## config.mk

```make
export PLATFORM = ihp-sg13g2
export DESIGN_NAME = intr_ctrl
export DESIGN_NICKNAME = d
export VERILOG_FILES = /design/src/rtl/intr_pkg.sv /design/src/rtl/intr_prio_enc.sv /design/src/rtl/intr_ctrl.sv
export SDC_FILE = /design/constraint.sdc
export NUM_CORES = 1
export LEC_CHECK = 0
export BUFFER_PORTS_ARGS = -buffer_cell sg13g2_buf_2
export CORE_AREA = 20 20 83 86
export DETAILED_ROUTE_END_ITERATION = 7
export DIE_AREA = 0 0 103 106
export PLACE_DENSITY = 0.72
export SYNTH_ARGS = -nofsm -noshare
export SYNTH_HDL_FRONTEND = slang
export SYNTH_SLANG_ARGS = --single-unit
```

## constraint.sdc

```tcl
create_clock -name clk -period 0.8 [get_ports clk]
set_clock_uncertainty 0.1 [all_clocks]
set_input_delay 0 -clock clk [delete_from_list [all_inputs] [get_ports clk]]
set_output_delay 0 -clock clk [all_outputs]
set_load 0.01 [all_outputs]
```

## src/rtl/intr_pkg.sv

```systemverilog
// Shared types and helpers for the multi-source interrupt controller.
package intr_pkg;

    typedef logic [1:0] state_t;

    localparam state_t ST_IDLE   = 2'd0;
    localparam state_t ST_REQ    = 2'd1;
    localparam state_t ST_INSERV = 2'd2;

    // Vector width for n sources, never narrower than one bit.
    function automatic int unsigned vec_width(input int unsigned n);
        return (n > 1) ? $clog2(n) : 1;
    endfunction

endpackage

```

## src/rtl/intr_prio_enc.sv

```systemverilog
// Combinational fixed-priority encoder: the lowest set request index wins.
module intr_prio_enc #(
    parameter int unsigned N_SRC = 4,
    parameter int unsigned VEC_W = 2
) (
    input  logic [N_SRC-1:0] req_i,
    output logic             any_o,
    output logic [VEC_W-1:0] idx_o
);

    always_comb begin
        idx_o = '0;
        for (int i = int'(N_SRC) - 1; i >= 0; i--) begin
            if (req_i[i]) idx_o = VEC_W'(i);
        end
        any_o = |req_i;
    end

endmodule

```

## src/rtl/intr_ctrl.sv

```systemverilog
// Interrupt controller: edge-detected sources, pending/mask/overrun state,
// and an irr/ack/eoi handshake toward the CPU.
module intr_ctrl
    import intr_pkg::*;
#(
    parameter  int unsigned N_SRC = 4,
    localparam int unsigned VEC_W = vec_width(N_SRC)
) (
    input  logic             clk,
    input  logic             reset,
    input  logic [N_SRC-1:0] src,
    output logic             irr,
    output logic [VEC_W-1:0] vec,
    input  logic             ack,
    input  logic             eoi,
    input  logic             mask_we,
    input  logic [N_SRC-1:0] mask_wdata,
    input  logic [N_SRC-1:0] ovr_clr,
    output logic [N_SRC-1:0] pending,
    output logic [N_SRC-1:0] ovr
);

    logic [N_SRC-1:0] src_q, pending_q, pending_d, mask_q, mask_d, ovr_q, ovr_d;
    logic [N_SRC-1:0] evt, clr, eligible;
    state_t           state_q, state_d;
    logic             irr_q, irr_d;
    logic [VEC_W-1:0] vec_q, vec_d, win_idx;
    logic             win_any;
    logic             take;

    assign eligible = pending_q & ~mask_q;

    intr_prio_enc #(
        .N_SRC (N_SRC),
        .VEC_W (VEC_W)
    ) u_prio (
        .req_i (eligible),
        .any_o (win_any),
        .idx_o (win_idx)
    );

    // A new event on the acknowledged source re-arms it instead of overrunning.
    always_comb begin
        evt       = src & ~src_q;
        take      = (state_q == ST_REQ) && ack;
        clr       = '0;
        if (take) clr[vec_q] = 1'b1;
        pending_d = (pending_q & ~clr) | evt;
        ovr_d     = (ovr_q & ~ovr_clr) | (evt & pending_q & ~clr);
        mask_d    = mask_we ? mask_wdata : mask_q;

        state_d = state_q;
        irr_d   = irr_q;
        vec_d   = vec_q;
        case (state_q)
            ST_IDLE: begin
                if (win_any) begin
                    state_d = ST_REQ;
                    irr_d   = 1'b1;
                    vec_d   = win_idx;
                end
            end
            ST_REQ: begin
                if (ack) begin
                    state_d = ST_INSERV;
                    irr_d   = 1'b0;
                end
            end
            ST_INSERV: begin
                if (eoi) state_d = ST_IDLE;
            end
            default: begin
                state_d = ST_IDLE;
                irr_d   = 1'b0;
            end
        endcase
    end

    always_ff @(posedge clk) begin
        if (reset) begin
            src_q     <= '0;
            pending_q <= '0;
            mask_q    <= '0;
            ovr_q     <= '0;
            state_q   <= ST_IDLE;
            irr_q     <= 1'b0;
            vec_q     <= '0;
        end else begin
            src_q     <= src;
            pending_q <= pending_d;
            mask_q    <= mask_d;
            ovr_q     <= ovr_d;
            state_q   <= state_d;
            irr_q     <= irr_d;
            vec_q     <= vec_d;
        end
    end

    assign irr     = irr_q;
    assign vec     = vec_q;
    assign pending = pending_q;
    assign ovr     = ovr_q;

endmodule

```

## ihp-sg13g2_excerpts/config.mk

```make
# From ihp-sg13g2/config.mk (excerpt)
# A value set with ?= is a default, which the design's own settings replace.
export DONT_USE_CELLS += \
sg13g2_lgcp_1 \
sg13g2_sighold \
sg13g2_slgcp_1 \
sg13g2_dfrbp_2
export CORE_MARGIN ?= 17.5
export PLACE_DENSITY ?= 0.65
export MIN_ROUTING_LAYER    ?= Metal2
export MAX_ROUTING_LAYER    ?= Metal5
```

## ihp-sg13g2_excerpts/tech.lef

```lef
# From ihp-sg13g2/lef/sg13g2_tech.lef (excerpt)
LAYER Metal2
  TYPE ROUTING ;
  DIRECTION VERTICAL ;
  PITCH 0.48 ;
  WIDTH 0.20 ;
END Metal2
LAYER Metal3
  TYPE ROUTING ;
  DIRECTION HORIZONTAL ;
  PITCH 0.42 ;
  WIDTH 0.20 ;
END Metal3
LAYER Metal4
  TYPE ROUTING ;
  DIRECTION VERTICAL ;
  PITCH 0.48 ;
  WIDTH 0.20 ;
END Metal4
LAYER Metal5
  TYPE ROUTING ;
  DIRECTION HORIZONTAL ;
  PITCH 0.42 ;
  WIDTH 0.20 ;
END Metal5
# From ihp-sg13g2/lef/sg13g2_stdcell.lef (excerpt)
SITE CoreSite
  CLASS CORE ;
  SIZE 0.48 BY 3.78 ;
END CoreSite
```

## ihp-sg13g2_excerpts/setRC.tcl

```tcl
# From ihp-sg13g2/setRC.tcl (excerpt)
# Resistance in kohm and capacitance in pF, per um of wire. Final timing uses extracted values instead.
set_layer_rc -layer Metal2 -resistance 2.53519E-03 -capacitance 1.69121E-04
set_layer_rc -layer Metal3 -resistance 1.54329E-03 -capacitance 1.82832E-04
set_layer_rc -layer Metal4 -resistance 6.31424E-04 -capacitance 1.66454E-04
set_layer_rc -layer Metal5 -resistance 6.84051E-04 -capacitance 8.57431E-05
set_wire_rc -signal -resistance 2.07259E-03 -capacitance 1.73072E-04
set_wire_rc -clock -resistance 2.48603E-03 -capacitance 1.44812E-04
```

## ihp-sg13g2_excerpts/cells.lib

```liberty
/* Parts of the Liberty data used for synthesis and timing (excerpt, values as in the source).
   Cells: for some kinds of gate, the type with the most instances after synthesis (run 1). Some
   cells of the worst setup path after layout (run 1) are included. Some of that path's arcs have
   their delay table, in full. Further tables are examples, with their first few index points only.
   Other cells, attributes and tables are omitted. */
/* ihp-sg13g2/lib/sg13g2_stdcell_typ_1p20V_25C.lib */
library (sg13g2_stdcell_typ_1p20V_25C) {
  delay_model : table_lookup;
  capacitive_load_unit (1,pf);
  leakage_power_unit : "1pW";
  time_unit : "1ns";
  voltage_unit : "1V";
  input_threshold_pct_fall : 50;
  input_threshold_pct_rise : 50;
  nom_temperature : 25;
  nom_voltage : 1.2;
  output_threshold_pct_fall : 50;
  output_threshold_pct_rise : 50;
  slew_lower_threshold_pct_fall : 20;
  slew_lower_threshold_pct_rise : 20;
  slew_upper_threshold_pct_fall : 80;
  slew_upper_threshold_pct_rise : 80;
  operating_conditions (sg13g2_stdcell_typ_1p20V_25C) {
    process : 1;
    temperature : 25;
    voltage : 1.2;
  }
  power_lut_template (POWER_7x7ds1) {
    variable_1 : input_transition_time;
    variable_2 : total_output_net_capacitance;
  }
  lu_table_template (TIMING_DELAY_7x7ds1) {
    variable_1 : input_net_transition;
    variable_2 : total_output_net_capacitance;
  }
  power_lut_template (passive_POWER_7x1ds1) {
    variable_1 : input_transition_time;
  }
  cell (sg13g2_a21oi_1) {
    area : 9.072;
    cell_leakage_power : 114.477;
    pin (Y) {
      direction : "output";
      function : "!((A1*A2)+B1)";
    }
    pin (A1) {
      direction : "input";
      capacitance : 0.00301392;
    }
    pin (A2) {
      direction : "input";
      capacitance : 0.00304949;
    }
    pin (B1) {
      direction : "input";
      capacitance : 0.00287829;
    }
  }
  cell (sg13g2_dfrbpq_1) {
    area : 48.9888;
    cell_leakage_power : 510.516;
    pin (Q) {
      direction : "output";
      function : "IQ";
    }
    pin (CLK) {
      direction : "input";
      capacitance : 0.00276968;
      internal_power () {
        rise_power (passive_POWER_7x1ds1) {
          index_1 ("0.0186, 0.0966, 0.174");
          values ( \
            "0.0110468, 0.0106605, 0.0106869" \
          );
        }
      }
    }
    pin (D) {
      direction : "input";
      capacitance : 0.00141962;
    }
    pin (RESET_B) {
      direction : "input";
      capacitance : 0.00508666;
    }
    ff (IQ,IQN) {
      clear : "RESET_B'";
      clocked_on : "CLK";
      next_state : "D";
    }
  }
  cell (sg13g2_nand2b_1) {
    area : 9.072;
    cell_leakage_power : 128.618;
    pin (Y) {
      direction : "output";
      function : "!(!A_N*B)";
      internal_power () {
        related_pin : "B";
        rise_power (POWER_7x7ds1) {
          index_1 ("0.0186, 0.0966");
          index_2 ("0.001, 0.0234, 0.039");
          values ( \
            "0.00203708, 0.00218975, 0.00216363", \
            "0.00189283, 0.00205823, 0.00208232" \
          );
        }
      }
    }
    pin (A_N) {
      direction : "input";
      capacitance : 0.00224218;
    }
    pin (B) {
      direction : "input";
      capacitance : 0.00302537;
    }
  }
  cell (sg13g2_nand3b_1) {
    area : 12.7008;
    pin (Y) {
      direction : "output";
      function : "!(!A_N*B*C)";
      timing () {
        related_pin : "A_N";
        timing_sense : positive_unate;
        timing_type : combinational;
        cell_fall (TIMING_DELAY_7x7ds1) {
          index_1 ("0.0186, 0.0966, 0.174, 0.3294, 0.6408, 1.263, 2.5074");
          index_2 ("0.001, 0.0234, 0.039, 0.0648, 0.108, 0.18, 0.3");
          values ( \
            "0.0761481, 0.214057, 0.307378, 0.461502, 0.71923, 1.14883, 1.86472", \
            "0.107709, 0.245637, 0.339225, 0.493611, 0.751407, 1.18122, 1.89755", \
            "0.127132, 0.265134, 0.35891, 0.513288, 0.772956, 1.2013, 1.91731", \
            "0.155041, 0.292877, 0.386609, 0.541097, 0.799201, 1.22905, 1.94541", \
            "0.192686, 0.330485, 0.424028, 0.578499, 0.836764, 1.26663, 1.98261", \
            "0.239366, 0.381156, 0.473999, 0.627672, 0.88559, 1.31557, 2.03175", \
            "0.293573, 0.447047, 0.540555, 0.693723, 0.950757, 1.38022, 2.09688" \
          );
        }
      }
    }
    pin (A_N) {
      direction : "input";
      capacitance : 0.00222256;
    }
    pin (B) {
      direction : "input";
      capacitance : 0.00297309;
    }
    pin (C) {
      direction : "input";
      capacitance : 0.00298984;
    }
  }
  cell (sg13g2_nor2b_1) {
    area : 9.072;
    cell_leakage_power : 130.258;
    pin (Y) {
      direction : "output";
      function : "!(A+!B_N)";
      timing () {
        related_pin : "B_N";
        timing_sense : positive_unate;
        timing_type : combinational;
        cell_fall (TIMING_DELAY_7x7ds1) {
          index_1 ("0.0186, 0.0966, 0.174, 0.3294, 0.6408, 1.263, 2.5074");
          index_2 ("0.001, 0.0234, 0.039, 0.0648, 0.108, 0.18, 0.3");
          values ( \
            "0.0589287, 0.112919, 0.147915, 0.205441, 0.3015, 0.46138, 0.72774", \
            "0.0923238, 0.147495, 0.182569, 0.240117, 0.336242, 0.49602, 0.762228", \
            "0.113054, 0.169206, 0.204346, 0.261917, 0.358008, 0.517771, 0.78403", \
            "0.141796, 0.200574, 0.23575, 0.293502, 0.38953, 0.549345, 0.81555", \
            "0.180153, 0.243676, 0.279303, 0.336598, 0.432651, 0.592597, 0.858562", \
            "0.227179, 0.300972, 0.337455, 0.394904, 0.490573, 0.650177, 0.915576", \
            "0.280666, 0.371576, 0.412031, 0.471462, 0.567971, 0.728887, 0.994759" \
          );
        }
      }
    }
    pin (A) {
      direction : "input";
      capacitance : 0.00292348;
    }
    pin (B_N) {
      direction : "input";
      capacitance : 0.00226593;
    }
  }
  cell (sg13g2_o21ai_1) {
    area : 9.072;
    cell_leakage_power : 126.64;
    pin (Y) {
      direction : "output";
      function : "!((A1+A2)*B1)";
      timing () {
        related_pin : "A2";
        timing_sense : negative_unate;
        timing_type : combinational;
        cell_rise (TIMING_DELAY_7x7ds1) {
          index_1 ("0.0186, 0.0966, 0.174, 0.3294, 0.6408, 1.263, 2.5074");
          index_2 ("0.001, 0.0234, 0.039, 0.0648, 0.108, 0.18, 0.3");
          values ( \
            "0.0584838, 0.216364, 0.323736, 0.501108, 0.797254, 1.29094, 2.11355", \
            "0.0878974, 0.251992, 0.359716, 0.537206, 0.834034, 1.32767, 2.1505", \
            "0.108542, 0.286795, 0.394957, 0.572486, 0.869307, 1.3633, 2.186", \
            "0.138326, 0.351492, 0.466028, 0.646014, 0.942668, 1.43697, 2.25916", \
            "0.182284, 0.454787, 0.590403, 0.787454, 1.09313, 1.58775, 2.4096", \
            "0.246029, 0.602823, 0.773941, 1.01491, 1.36082, 1.8818, 2.7062", \
            "0.341258, 0.812032, 1.03885, 1.34698, 1.78162, 2.39048, 3.28783" \
          );
        }
      }
    }
    pin (A1) {
      direction : "input";
      capacitance : 0.00337155;
    }
    pin (A2) {
      direction : "input";
      capacitance : 0.0033406;
    }
    pin (B1) {
      direction : "input";
      capacitance : 0.00320963;
    }
  }
}
```

# [Word-level counts from Yosys, hierarchy flattened]
# Index checks and enable logic that the tools add are counted.
[word_totals] ff_bits=21 in_bits=17 output_inout_bits=11 word_cells=48
[classes] magnitude_cmp=2 n_eq_ne=5 n_mux=14 bitwise_logic=13 reduce_logical=7
[ops] operator="4-bit AND" n=6
[ops] operator="4-bit NOT" n=4
[ops] operator="2-bit 2-to-1 mux" n=7
[ops] operator="4-bit OR" n=2
[ops] operator="2-bit one-hot mux with 3 select lines" n=1
[ops] operator="3-bit AND reduction" n=2
[ops] operator="4-bit 2-to-1 mux" n=1
[ops] operator="2-bit inequality test (second input constant)" n=2
[ops] operator="4-bit OR reduction" n=1
[ops] operator="2-bit by 3-bit less-than comparator with 1-bit output (second input constant)" n=1
[ops] operator="1-bit 2-to-1 mux" n=3
[ops] operator="1-bit one-hot mux with 3 select lines" n=1
[ops] operator="1-bit demux with 2-bit select" n=1
[ops] operator="2-bit by 1-bit equality test with 1-bit output (second input constant)" n=1
[ops] operator="2-bit equality test (second input constant)" n=1
[ops] operator="2-bit by 1-bit greater-or-equal comparator with 1-bit output (second input constant)" n=1
[ops] operator="1-bit logical AND" n=2
[ops] operator="2-bit zero test" n=1
[ops] operator="2-bit by 1-bit inequality test with 1-bit output (second input constant)" n=1
[ops] operator="2-bit AND reduction" n=1
[ops] operator="1-bit NOT" n=1

# [Depth between registers and ports, before layout]
# Gate-level depths: netlist (run 1).
[depth] depth_word=8 depth_mapped=4 ltp_nobuf=4

# [Modules after synthesis]
# A second synthesis (run 1) with hierarchy kept.
[unflattened] hier_cells=108 hier_area_um2=1799.9
[modules_own_cells] module="intr_ctrl" instances=1 cells_per_inst=102 area_each_um2=1738.2 seq_area_each_um2=1028.8
[modules_own_cells] module="intr_prio_enc" instances=1 cells_per_inst=6 area_each_um2=61.7 seq_area_each_um2=0.0

# [Least setup slack after synthesis (run 1)]
# OpenSTA, ideal clock, no wires.
[synth_timing] path_type="flip-flop to flip-flop" from="register mask_q[2]" to="register vec_q[0], in the netlist vec[0]" setup_ps=122 arrival_ps=606 required_time_ps=578 setup_slack_ps=-28 stages_incl_launch_ff=5 path_buffers=0 synth_period_minus_slack_ps=828 path_cell_list="dfrbpq_1 > nand2b_2 > nand4_1 > nand2b_2 > mux2_1"
[synth_between] elab_chain_cells=5 word_cells_on_any_way=7 classes_between="mux: 3; bitwise: 2; reduce/logical: 2"
[synth_rtl] item="from (decl)" line="intr_ctrl.sv:23" rtl="logic [N_SRC-1:0] src_q, pending_q, pending_d, mask_q, mask_d, ovr_q, ovr_d;"
[synth_rtl] item="from (signal assigned)" line="intr_ctrl.sv:91" rtl="mask_q <= mask_d;"
[synth_rtl] item="4-bit NOT (*)" line="intr_ctrl.sv:31" rtl="assign eligible = pending_q & ~mask_q;"
[synth_rtl] item="4-bit AND (*)" line="intr_ctrl.sv:31"
[synth_rtl] item="2-bit 2-to-1 mux (3 in series)" line="intr_prio_enc.sv:14" rtl="if (req_i[i]) idx_o = VEC_W'(i);"
[synth_rtl] item="to (signal assigned)" line="intr_ctrl.sv:95" rtl="vec_q <= vec_d;"
[synth_rtl] item="to (decl)" line="intr_ctrl.sv:27" rtl="logic [VEC_W-1:0] vec_q, vec_d, win_idx;"
# Every way passes the cells marked *; elsewhere a longest branch is shown, timed or not.
# A chain may end at the register's enable or synchronous reset.

# [Worst setup path in the final report (run 1)]
[layout_timing] from="register vec_q[0], in the netlist vec[0]" to="register ovr_q[0], in the netlist ovr[0]"
[layout_between] elab_chain_cells=8 word_cells_on_any_way=9 classes_between="order compare: 2; mux: 3; bitwise: 3; reduce/logical: 1"
[layout_rtl] item="2-bit by 3-bit less-than comparator with 1-bit output (implied by the code) / 2-bit by 1-bit greater-or-equal comparator with 1-bit output (equally long branches)" line="intr_ctrl.sv:47" rtl="if (take) clr[vec_q] = 1'b1;"
[layout_rtl] item="1-bit logical AND (implied by the code)" line="intr_ctrl.sv:47"
[layout_rtl] item="1-bit 2-to-1 mux (implied by the code)" line="intr_ctrl.sv:47"
[layout_rtl] item="1-bit demux with 2-bit select (*)" line="intr_ctrl.sv:47"
[layout_rtl] item="4-bit 2-to-1 mux (*)" line="intr_ctrl.sv:47"
[layout_rtl] item="4-bit NOT (*)" line="intr_ctrl.sv:49" rtl="ovr_d = (ovr_q & ~ovr_clr) | (evt & pending_q & ~clr);"
[layout_rtl] item="4-bit AND (*)" line="intr_ctrl.sv:49"
[layout_rtl] item="4-bit OR (*)" line="intr_ctrl.sv:49"
[layout_rtl] item="to (signal assigned)" line="intr_ctrl.sv:92" rtl="ovr_q <= ovr_d;"
[layout_rtl] item="to (decl)" line="intr_ctrl.sv:23"
# Marked as above.

# [Use of the excerpt's cells after synthesis (run 1)]
[synth_cells_by_type] cell="dfrbpq_1" n=21 area_um2=1028.8
[synth_cells_by_type] cell="nand2b_1" n=16 area_um2=145.2
[synth_cells_by_type] cell="a21oi_1" n=12 area_um2=108.9
[synth_cells_by_type] cell="nor2b_1" n=10 area_um2=90.7
[synth_cells_by_type] cell="o21ai_1" n=9 area_um2=81.6
[synth_cells_by_type] cell="nand3b_1" n=1 area_um2=12.7
[synth_cells_by_type] cell="other types (12)" n=24 area_um2=241.3
[synth_cells_by_type] cell="all cells" n=93 area_um2=1709.2

# [Worst setup path after layout (run 1), arc by arc]
# With extracted wires. A load is pins plus wire; the timer also models wire resistance, so a delay can differ from the table's value at that load.
[layout_launch] path_type="flip-flop to flip-flop" launch_clock_arrival_ns=0.1975
[layout_arcs] cell="dfrbpq_2" arc="CLK to Q" edges="rise to fall" input_wire_delay_ns=0.0000 input_transition_ns=0.0670 fanout=3 output_load_pF=0.0117 cell_delay_ns=0.2047
[layout_arcs] cell="nand3b_1" arc="A_N to Y" edges="fall to fall" input_wire_delay_ns=0.0001 input_transition_ns=0.0314 fanout=2 output_load_pF=0.0119 cell_delay_ns=0.1482
[layout_arcs] cell="o21ai_1" arc="A2 to Y" edges="fall to rise" input_wire_delay_ns=0.0001 input_transition_ns=0.1212 fanout=2 output_load_pF=0.0111 cell_delay_ns=0.1700
[layout_arcs] cell="o21ai_1" arc="A2 to Y" edges="rise to fall" input_wire_delay_ns=0.0002 input_transition_ns=0.1487 fanout=1 output_load_pF=0.0049 cell_delay_ns=0.0913
[layout_arcs] cell="nor2b_1" arc="B_N to Y" edges="fall to fall" input_wire_delay_ns=0.0001 input_transition_ns=0.0529 fanout=1 output_load_pF=0.0022 cell_delay_ns=0.0764
[layout_capture] arrival_ns=0.8886 required_time_ns=0.7906 setup_slack_ns=-0.0980

==> results of run 1 <==
==> cell usage in the layout, fill, tap and decap left out, drive strengths merged <==
cell,instances
or2,2
nor3,1
nand3,1
and2,1
tiehi,21
buf,63
nor2,3
inv,3
nand3b,1
o21ai,9
a21oi,12
nand2,5
nand4,1
nor2b,10
nor4,1
dfrbpq,21
dlygate4sd3,21
mux2,2
nand2b,20
==> synth_stat cells, drive strengths merged <==
| library cell | instances | area [sq um] |
|---|---|---|
| nand4 | 1 | 10.89 |
| nor2b | 10 | 90.72 |
| nor2 | 3 | 21.77 |
| tiehi | 1 | 7.258 |
| buf | 2 | 14.52 |
| nor4 | 1 | 10.89 |
| nand3 | 1 | 9.072 |
| mux2 | 2 | 36.29 |
| nand2 | 5 | 36.29 |
| a21oi | 12 | 108.9 |
| or2 | 2 | 18.14 |
| o21ai | 9 | 81.65 |
| nand3b | 1 | 12.70 |
| and2 | 1 | 9.072 |
| nor3 | 1 | 9.072 |
| dfrbpq | 21 | 1029 |
| nand2b | 20 | 203.2 |
==> flip-flops by register name, indices dropped and copies added (netlist names) <==
signal	cells
irr	1
mask_q	4
ovr	4
pending	4
src_q	4
state_q	2
vec	2
==> worst max path at each step <==
stage / to / slack [ns]
floorplan: vec[0] / -0.03
global placement: vec[0] / -0.07
detailed placement: ovr[0] / -0.1
CTS: ovr[0] / -0.11
global route: ovr[0] / -0.18
finish: ovr[0] / -0.1
==> per-layer routing <==
layer / GRT usage / part of all wire / vias up
Metal5: 0 / 0 / -
Metal4: 0.0004598 / 0.019 / 0
Metal3: 0.06945 / 0.37 / 19
Metal2: 0.1609 / 0.61 / 410
Metal1: - / - / 515
==> cells by family after synthesis <==
kind of cell           synth area share
AOI/OAI and AO/OA                0.1115
buffers and inverters          0.008493
DFF                              0.6019
muxes                           0.02123
other                          0.004246
and+or+nand+nor                  0.2527
==> where the power goes <==
group | internal, mW | switching, mW
Combinational | 0.221 | 0.158
Clock | 0.136 | 0.232
Sequential | 1.50 | 0.0257
Total | 1.85 | 0.416
==> stage by stage <==
stage,hold WS (ns),cell area (sq um),setup TNS (ns)
floorplan,-0.009872,1856,-0.02780
global placement,0.06225,2255,-0.2433
detailed placement,0.06507,2255,-0.3821
CTS,0.02485,2732,-0.5902
global route,0.02447,2752,-1.520
finish,0.03179,2752,-0.8654
==> worst max-delay path: cells and delay by family (launching register included) <==
kind            cells  cell delay [ns]
compound gates      2             0.26
simple gates        2             0.23
flops               1             0.20
==> area by class of cell <==
class,instances,share of cell area
multi-input combinational,69,0.2485
clock inverter,3,0.005933
clock buffer,5,0.01648
tie,21,0.05537
sequential,21,0.3764
timing repair buffer,79,0.2973
==> repair_timing <==
| item | 4_1_cts | 5_1_grt |
|---|---|---|
| pin swaps | 8 | 11 |
| setup endpoints to repair | 11 | 13 |
| hold buffers | 21 | 0 |
| hold endpoints to repair | 20 | 0 |
| gates cloned | 0 | 0 |
| resized for setup | 5 | 6 |
| setup buffers | 7 | 2 |
==> reports/metrics.cfg, run 1 <==
[pwr]
vdd_drop_max_uv = 9831
power_leakage_nw = 83.17
pwr_density_cell_mw_per_mm2 = 825.0
power.total_mw = 2.271

[hold_path]
worst_hold_startpoint = reset
hold_path_class = input pin to register
min_to = vec[0]
whs_path_depth = 4

[cells_and_area]
antenna-diode-count = 0
nets = 214
post_layout_nonfiller_instances = 198
areaGrowthSynthToFinish_pct = 61.04
n_fill_cell = 179
multi_input_area_sq_um = 684.0
regArea_sq_mm = 0.001036
final_standard_cell_utilization_of_the_core = 0.7293
drive_gt1_frac = 0.2374

[clocking]
tritoncts = built
clkSinkCount = 21
cts_inserted_buffers = 5
clock_latency_on_the_worst_skew_pair_ns = 0.20
clock_tree_buf_depth = 2
cts-root-buf = sg13g2_buf_2
h-tree-depth = 2
clkSlewWorstSetupHoldPaths_ns = 0.07

[floorplan]
tapcell_cnt = 0
num_io_pins = 28
floorplan.initialDensity = 0.4529
placeableCoreArea_sq_mm = 0.003774
row_count = 16
die-area_sq_mm = 0.01092
floorplan.die.width_um = 103
chipHeight_um = 106

[yosys]
synth.ff_latch_count = 21
synthCells = 93
warnings_synthesis = 1
yosysUniqueCellTypes = 18
post_synth.cell_area_avg_sq_um = 18.38
post_synth_instance_area_sq_mm = 0.001709
portion_of_the_post_synthesis_area_used_by_sequential_elements = 0.6019

[worst_setup_path]
capture_point_of_the_worst_reg_to_reg_path = ovr[0]
required_ns = 0.79
worst-setup-path-type = register to register
r2r.worst_path.cells = 4
timing.critical_path.slowest_stage_cell = sg13g2_dfrbpq_2
list_of_cells_traversed_by_the_critical_path = nand3b_1, o21ai_1, o21ai_1, nor2b_1
reg2reg_slack_ns = -0.1
critical_path.startpoint = vec[0]
crit_path_start_kind = register
critical-path-max-stage-delay_ns = 0.20
timing.critical_path.to_type = register
critical_path_arrival_ns = 0.89
r2r_start = vec[0]
cp_max_fo = 3
worst_path_most_repeated_cell = sg13g2_o21ai_1

[timing]
slew_headroom = 0.9380
worstMarginPinSlew_ns = 0.1555
setup_viol = 13
drv_fanout = 0
clock.fmax_ghz = 1.114
final_max_slew_viol_count = 0
grt_setup_unrepaired = yes
finalWorstPathRequiredPeriod_ns = 0.8980
post-route-period-util = 1.123
timing_hold_violations_final = 0
worst_slack_setup_final_ns = -0.09802

[global_routing]
number_of_global_route_vias_before_repair = 986
initial_antenna_violation_count = 0
maximum_number_of_pins_on_one_net_before_global_route_repair = 9
grt_remaining_overflow = 0
grt_first_pass_wirelength_mm = 6.300
all_layer_gr_usage = 0.05414

[routing]
detailedRoute.firstPassIterationCount = 4
metal4WireLength_um = 77
drt_wl_total_mm = 3.995
vias = 944
drt_drc_violations_left = 0
routed_wl_per_cell_um = 20.18
dr.first_iter.drc_count = 52
drt.antenna.violating_nets = 0
metal3_wirelength_mm = 1.473
avgViaCountPerCell = 4.768
drt-metal2-wl_mm = 2.444

[placement]
post-place-ws_ns = -0.09896
placed_cells_incl_taps = 161
detailed_place_hpwl_mm = 2.733
gp_congestion = 0.5274
io_buffers = 27

[status]
status = finished with violations
violations = negative setup slack

[run]
max_cap_violations = 0

No activity file was read; power rests on OpenSTA's default activity.
==> run 2, diff against run 1 <==
--- a/config.mk
+++ b/config.mk
@@ -6,10 +6,13 @@
 export NUM_CORES = 1
 export LEC_CHECK = 0
 export BUFFER_PORTS_ARGS = -buffer_cell sg13g2_buf_2
-export CORE_AREA = 20 20 83 86
+export CELL_PAD_IN_SITES_DETAIL_PLACEMENT = 0
+export CELL_PAD_IN_SITES_GLOBAL_PLACEMENT = 1
+export CORE_MARGIN = 20
+export CORE_UTILIZATION = 37
 export DETAILED_ROUTE_END_ITERATION = 7
-export DIE_AREA = 0 0 103 106
-export PLACE_DENSITY = 0.72
+export PLACE_DENSITY_LB_ADDON = 0.1
 export SYNTH_ARGS = -nofsm -noshare
 export SYNTH_HDL_FRONTEND = slang
 export SYNTH_SLANG_ARGS = --single-unit
+export TNS_END_PERCENT = 50
==> run 2 against run 1 <==
  * The flow finishes with violations (negative hold slack, negative setup slack)
  * Cell count fell by 3.5%
  * Die area rose by 6.8%
  * Routed wire length fell by 9.6%
  * Highest routed layer is now Metal5
  * Largest power group unchanged
==> reports/metrics.cfg, run 2 (synthesis results as in run 1) <==
[status]
status = finished with violations
violations = negative hold slack, negative setup slack

[pwr]
clockPowerShare = 0.167  ; +0.005
gate_power_share = 0.154  ; -0.013
pwr_density_cell_mw_per_mm2 = 838.4  ; +1.6%
power.total_mw = 2.245  ; -1.1%
power.internal_mw = 1.839  ; -0.86%
vdd_drop_max_uv = 4696  ; -52%
power.switching_uw = 406.3  ; -2.3%
power_leakage_nw = 119.5  ; +44%
seq_power_share = 0.679  ; +0.008
netSwitchingFraction = 0.1810  ; -0.002134

[cells_and_area]
fin_area_sq_mm = 0.002678  ; -2.7%
areaGrowthSynthToFinish_pct = 56.69
drive_gt1_frac = 0.2356  ; -0.001772
antenna-diode-count = 0  ; unchanged
leading_cell_type_in_the_layout_fill_and_taps_excluded = sg13g2_buf_2
nets = 207  ; -3.3%
most_frequent_cells_in_the_layout = 35 x sg13g2_buf_2, 22 x sg13g2_buf_1, 21 x sg13g2_tiehi, 20 x sg13g2_dlygate4sd3_1, 17 x sg13g2_dfrbpq_1

[routing]
drt_wl_total_mm = 3.613  ; -9.6%
metal3_wirelength_mm = 1.536  ; +4.3%
routed_wl_per_cell_um = 18.92  ; -6.2%
drt.antenna.violating_nets = 0  ; unchanged
vias = 885  ; -6.3%
dr.first_iter.drc_count = 37  ; -29%
drt_drc_violations_left = 0  ; unchanged
topRoutingLayerUsed = Metal5
drt-metal2-wl_mm = 2.009  ; -18%
detailedRoute.firstPassIterationCount = 4  ; unchanged
metal4WireLength_um = 61  ; -21%
avgViaCountPerCell = 4.634  ; -2.8%

[floorplan]
chipHeight_um = 108.0  ; +1.9%
placeableCoreArea_sq_mm = 0.004349  ; +15%
tapcell_cnt = 0  ; unchanged
floorplan.initialDensity = 0.3930  ; -0.05989
num_io_pins = 28  ; unchanged
row_count = 17  ; +1
die-area_sq_mm = 0.01166  ; +6.8%
floorplan.die.width_um = 108.0  ; +4.8%

[global_routing]
maximum_number_of_pins_on_one_net_before_global_route_repair = 9  ; unchanged
number_of_global_route_vias_before_repair = 920  ; -6.7%
initial_antenna_violation_count = 0  ; unchanged
all_layer_gr_usage = 0.04682  ; -0.007322
grt_remaining_overflow = 0  ; unchanged
grt_first_pass_wirelength_mm = 5.666  ; -10%

[placement]
io_buffers = 27  ; unchanged
placement.cell_area_sq_mm = 0.002255  ; unchanged
gp_congestion = 0.5073  ; -3.8%
detailed_place_hpwl_mm = 2.707  ; -0.98%

[clocking]
cts-root-buf = sg13g2_buf_2
clock_tree_buf_depth = 2  ; unchanged
clock_latency_on_the_worst_skew_pair_ns = 0.21  ; about the same
cts_inserted_buffers = 5  ; unchanged
tritoncts = built
clkSlewWorstSetupHoldPaths_ns = 0.07  ; about the same
clkSinkCount = 21  ; unchanged
h-tree-depth = 2  ; unchanged

[hold_path]
hold_path_class = input pin to register

[timing]
final_max_slew_viol_count = 0  ; unchanged
drv_fanout = 0  ; unchanged
slew_headroom = 0.9444  ; +0.006360
clock.fmax_ghz = 1.122  ; +0.78%
fin_worst_hold_slack_ns = -0.0005261  ; -0.03232 ns
post-route-period-util = 1.114  ; -0.008644
timing_hold_violations_final = 1  ; +1
finalWorstPathRequiredPeriod_ns = 0.8911  ; -0.006915 ns
setup_viol = 10  ; -3
worstMarginPinSlew_ns = 0.1395  ; -0.01595 ns
timing.setup.tns_ns = -0.4451  ; +0.4203 ns
worst_slack_setup_final_ns = -0.09110  ; +0.006915 ns
grt_setup_unrepaired = yes

[worst_setup_path]
required_ns = 0.80  ; about the same
cp_max_fo = 2  ; -1
worst-setup-path-type = register to register
crit_path_start_kind = register
timing.critical_path.to_type = register
critical_path_arrival_ns = 0.89  ; about the same

[run]
max_cap_violations = 0  ; unchanged

==> run 2: changes by cell type in the layout (fill, tap and decap cells not counted) <==
| cell | before | now |
|---|---|---|
| sg13g2_buf_1 | 28 | 22 |
| sg13g2_dlygate4sd3_1 | 21 | 20 |
| sg13g2_nor2_1 | 2 | 3 |
| sg13g2_nor2_2 | 1 | 0 |
| sg13g2_nor4_1 | 0 | 1 |
| sg13g2_nor4_2 | 1 | 0 |
==> run 2: final timing paths <==
| check | startpoint | end | slack (ns) | cells after the start |
|---|---|---|---|---|
| min reg2reg | irr | irr | 0.21 | 2 |
| max | mask_q[3] | vec[0] | -0.09 | 5 |
| max reg2reg | mask_q[3] | vec[0] | -0.09 | 5 |
| min | reset | ovr[3] | -0.0005 | 4 |
==> run 2: metal layers <==
metal	GRT usage	vias up
Metal1	-	502
Metal2	0.1232	368
Metal3	0.07060	13
Metal4	0	2
Metal5	0	-
==> run 2: power groups by stage <==
stage / logic, mW / registers (mW) / clock network [mW]
floorplan: 0.137 / 1.55 / 0
global placement: 0.269 / 1.55 / 0
detailed placement: 0.272 / 1.55 / 0
CTS: 0.334 / 1.52 / 0.391
global route: 0.383 / 1.53 / 0.430
finish: 0.345 / 1.52 / 0.375
==> run 2: what timing repair did <==
action / CTS / global route
hold buffers: 19 / 1
hold endpoints to repair: 20 / 1
setup endpoints to repair: 11 / 13
setup buffers: 1 / 1
gates resized for setup: 4 / 3
gates cloned: 0 / 0
pin swaps: 5 / 3
==> run 2: cell type report <==
| type | count | area, sq um |
|---|---|---|
| clock buffers | 5 | 45.36 |
| clock inverters | 3 | 16.33 |
| fillers | 245 | 1671 |
| multi-input cells | 69 | 669.5 |
| flip-flops and latches | 21 | 1036 |
| tie cells | 21 | 152.4 |
| repair buffers | 72 | 758.4 |
==> run 2: through the flow <==
step	utilization	setup WS, ns	instances
CTS	0.6083	-0.09309	189
global placement	0.5186	-0.08401	161
floorplan	-	-0.02780	113
global route	0.6158	-0.1634	191
finish	0.6158	-0.09110	191
detailed placement	0.5186	-0.08073	161
==> run 2: critical path: stages, from the launching register on <==
cell and delay [ns]:
sg13g2_dfrbpq_1 0.19, sg13g2_nand2b_1 0.09, sg13g2_buf_1 0.10, sg13g2_nand2b_1 0.10, sg13g2_a21oi_1 0.09, sg13g2_mux2_1 0.11
==> run 3, diff against run 2 <==
--- a/config.mk
+++ b/config.mk
@@ -5,10 +5,10 @@
 export SDC_FILE = /design/constraint.sdc
 export NUM_CORES = 1
 export LEC_CHECK = 0
-export BUFFER_PORTS_ARGS = -buffer_cell sg13g2_buf_2
+export BUFFER_PORTS_ARGS = -buffer_cell sg13g2_buf_1
 export CELL_PAD_IN_SITES_DETAIL_PLACEMENT = 0
 export CELL_PAD_IN_SITES_GLOBAL_PLACEMENT = 1
-export CORE_MARGIN = 20
+export CORE_MARGIN = 17
 export CORE_UTILIZATION = 37
 export DETAILED_ROUTE_END_ITERATION = 7
 export PLACE_DENSITY_LB_ADDON = 0.1
==> run 3 against run 2 <==
  * The flow finishes with violations (negative setup slack)
  * Core utilization down 2.4 points
  * Power down 1.8%
  * Design area down 3.9%
  * Sequential power about the same
  * Combinational power down 5.8%
  * Global-route usage up 0.053 points
  * Non-clock buffer count down 1
  * Flip-flop and latch count unchanged
  * Register-to-register slack about the same
  * First-iteration DRC count up 5.4%
  * Sequential share of layout area up 1.5 points
  * Count of clock-buffer cells in the layout unchanged
  * Critical endpoint is now state_q[1]
==> reports/metrics.cfg, run 3 (synthesis results as in run 1) <==
[floorplan]
row_count = 17  ; unchanged
placeableCoreArea_sq_mm = 0.004349  ; unchanged
chipHeight_um = 102.0  ; -5.6%
floorplan.initialDensity = 0.3930  ; unchanged
die-area_sq_mm = 0.01040  ; -11%
num_io_pins = 28  ; unchanged
tapcell_cnt = 0  ; unchanged
floorplan.die.width_um = 102.0  ; -5.6%

[status]
status = finished with violations
violations = negative setup slack

[clocking]
clkSinkCount = 21  ; unchanged
cts-root-buf = sg13g2_buf_2
clock_latency_on_the_worst_skew_pair_ns = 0.19  ; -0.02 ns
h-tree-depth = 2  ; unchanged
clock_tree_buf_depth = 2  ; unchanged
tritoncts = built
clkSlewWorstSetupHoldPaths_ns = 0.07  ; about the same
cts_inserted_buffers = 5  ; unchanged

[placement]
detailed_place_hpwl_mm = 2.530  ; -6.5%
io_buffers = 27  ; unchanged
placement.cell_area_sq_mm = 0.002219  ; -1.6%
post-place-ws_ns = -0.07757  ; +0.003156 ns
gp_congestion = 0.4746  ; -6.4%

[worst_setup_path]
r2r.worst_path.cells = 5  ; unchanged
critical_path_arrival_ns = 0.87  ; -0.02 ns
crit_path_start_kind = register
timing.critical_path.to_type = register
reg2reg_slack_ns = -0.10  ; about the same
r2r_start = state_q[0]
cp_max_fo = 5  ; +3
required_ns = 0.77  ; -0.03 ns
capture_point_of_the_worst_reg_to_reg_path = state_q[1]
worst-setup-path-type = register to register

[cells_and_area]
leading_cell_type_in_the_layout_fill_and_taps_excluded = sg13g2_buf_1
most_frequent_cells_in_the_layout = 56 x sg13g2_buf_1, 21 x sg13g2_tiehi, 18 x sg13g2_dfrbpq_1, 16 x sg13g2_nand2b_1, 15 x sg13g2_dlygate4sd3_1
fin_area_sq_mm = 0.002573  ; -3.9%
areaGrowthSynthToFinish_pct = 50.53
n_fill_cell = 247  ; +0.82%
drive_gt1_frac = 0.07895  ; -0.1567
nets = 206  ; -0.48%
antenna-diode-count = 0  ; unchanged

[timing]
setup_viol = 11  ; +1
post-route-period-util = 1.130  ; +0.01570
worst_slack_setup_final_ns = -0.1037  ; -0.01256 ns
grt_setup_unrepaired = yes
drv_fanout = 0  ; unchanged
timing_hold_violations_final = 0  ; -1
clock.fmax_ghz = 1.107  ; -1.4%
worstMarginPinSlew_ns = 0.1683  ; +0.02879 ns
slew_headroom = 0.9329  ; -0.01148
final_max_slew_viol_count = 0  ; unchanged
finalWorstPathRequiredPeriod_ns = 0.9037  ; +0.01256 ns

[global_routing]
initial_antenna_violation_count = 0  ; unchanged
grt_first_pass_wirelength_mm = 5.299  ; -6.5%
number_of_global_route_vias_before_repair = 900  ; -2.2%
all_layer_gr_usage = 0.04735  ; +0.0005340
maximum_number_of_pins_on_one_net_before_global_route_repair = 9  ; unchanged
grt_remaining_overflow = 0  ; unchanged

[hold_path]
worst_hold_startpoint = reset
whs_path_depth = 3  ; -1
hold_path_class = input pin to register
min_to = vec[0]

[pwr]
pwr_density_cell_mw_per_mm2 = 856.7  ; +2.2%
power_leakage_nw = 123.2  ; +3.1%
vdd_drop_max_uv = 5579  ; +19%

[routing]
vias = 848  ; -4.2%
drt_drc_violations_left = 0  ; unchanged
drt.antenna.violating_nets = 0  ; unchanged
dr.first_iter.drc_count = 39  ; +5.4%
avgViaCountPerCell = 4.463  ; -3.7%
detailedRoute.firstPassIterationCount = 4  ; unchanged
routed_wl_per_cell_um = 17.19  ; -9.1%
drt_wl_total_mm = 3.266  ; -9.6%

[run]
max_cap_violations = 0  ; unchanged

-- run 3: cell type report --
class	count	area, sq um	area share
repair buffers	71	651.4	0.2532
multi-input cells	69	673.1	0.2616
tie cells	21	152.4	0.05924
flip-flops and latches	21	1034	0.4020
clock buffers	5	45.36	0.01763
clock inverters	3	16.33	0.006347
-- run 3: what timing repair did --
item                                   CTS  global route
resized for setup                        1             4
pin swaps                                7             4
hold buffers                            15             0
setup buffers                            3             1
endpoints found under the hold margin   19             0
setup endpoints to repair               12            13
-- run 3: report_power, final --
part / internal (mW) / switching (mW)
registers: 1.50 / 0.0253
clock network: 0.136 / 0.220
logic: 0.183 / 0.143
-- run 3: metrics by stage --
step           hold WS [ns]  setup TNS, ns  instances  utilization  total power [mW]
2_1_floorplan     -0.009872       -0.02944        113            -             1.690
3_3_place_gp        0.06193        -0.4467        163       0.5102             1.801
3_5_place_dp        0.06384        -0.3620        163       0.5102             1.806
4_1_cts            0.005239        -0.5450        189       0.5861             2.209
5_1_grt             0.02725         -1.486        190       0.5916             2.297
6_report            0.01280        -0.6247        190       0.5916             2.204
-- run 3: layer usage --
layer | vias to the layer above | global-route usage | wire (um)
Metal2 | 338 | 0.1144 | 1769
Metal1 | 500 | - | -
Metal4 | 0 | 0 | 45
Metal5 | - | 0 | 0
Metal3 | 10 | 0.07948 | 1451
-- run 3: how the worst max path moves through the flow --
stage	startpoint	end	slack, ns	cells past startpoint
after detailed placement	vec[0]	ovr[0]	-0.08	4
after CTS	vec[0]	ovr[2]	-0.09	4
after global placement	vec[0]	ovr[0]	-0.10	4
final	state_q[0]	state_q[1]	-0.10	5
after global routing	vec[0]	ovr[2]	-0.20	4
after floorplan	mask_q[0]	vec[0]	-0.03	4
-- run 3: worst max-delay path, cell delays in order, from the launching register on --
cell and delay, ns:
sg13g2_dfrbpq_2 0.21, sg13g2_buf_1 0.08, sg13g2_buf_1 0.08, sg13g2_and2_1 0.10, sg13g2_mux2_1 0.10, sg13g2_nor2b_1 0.10
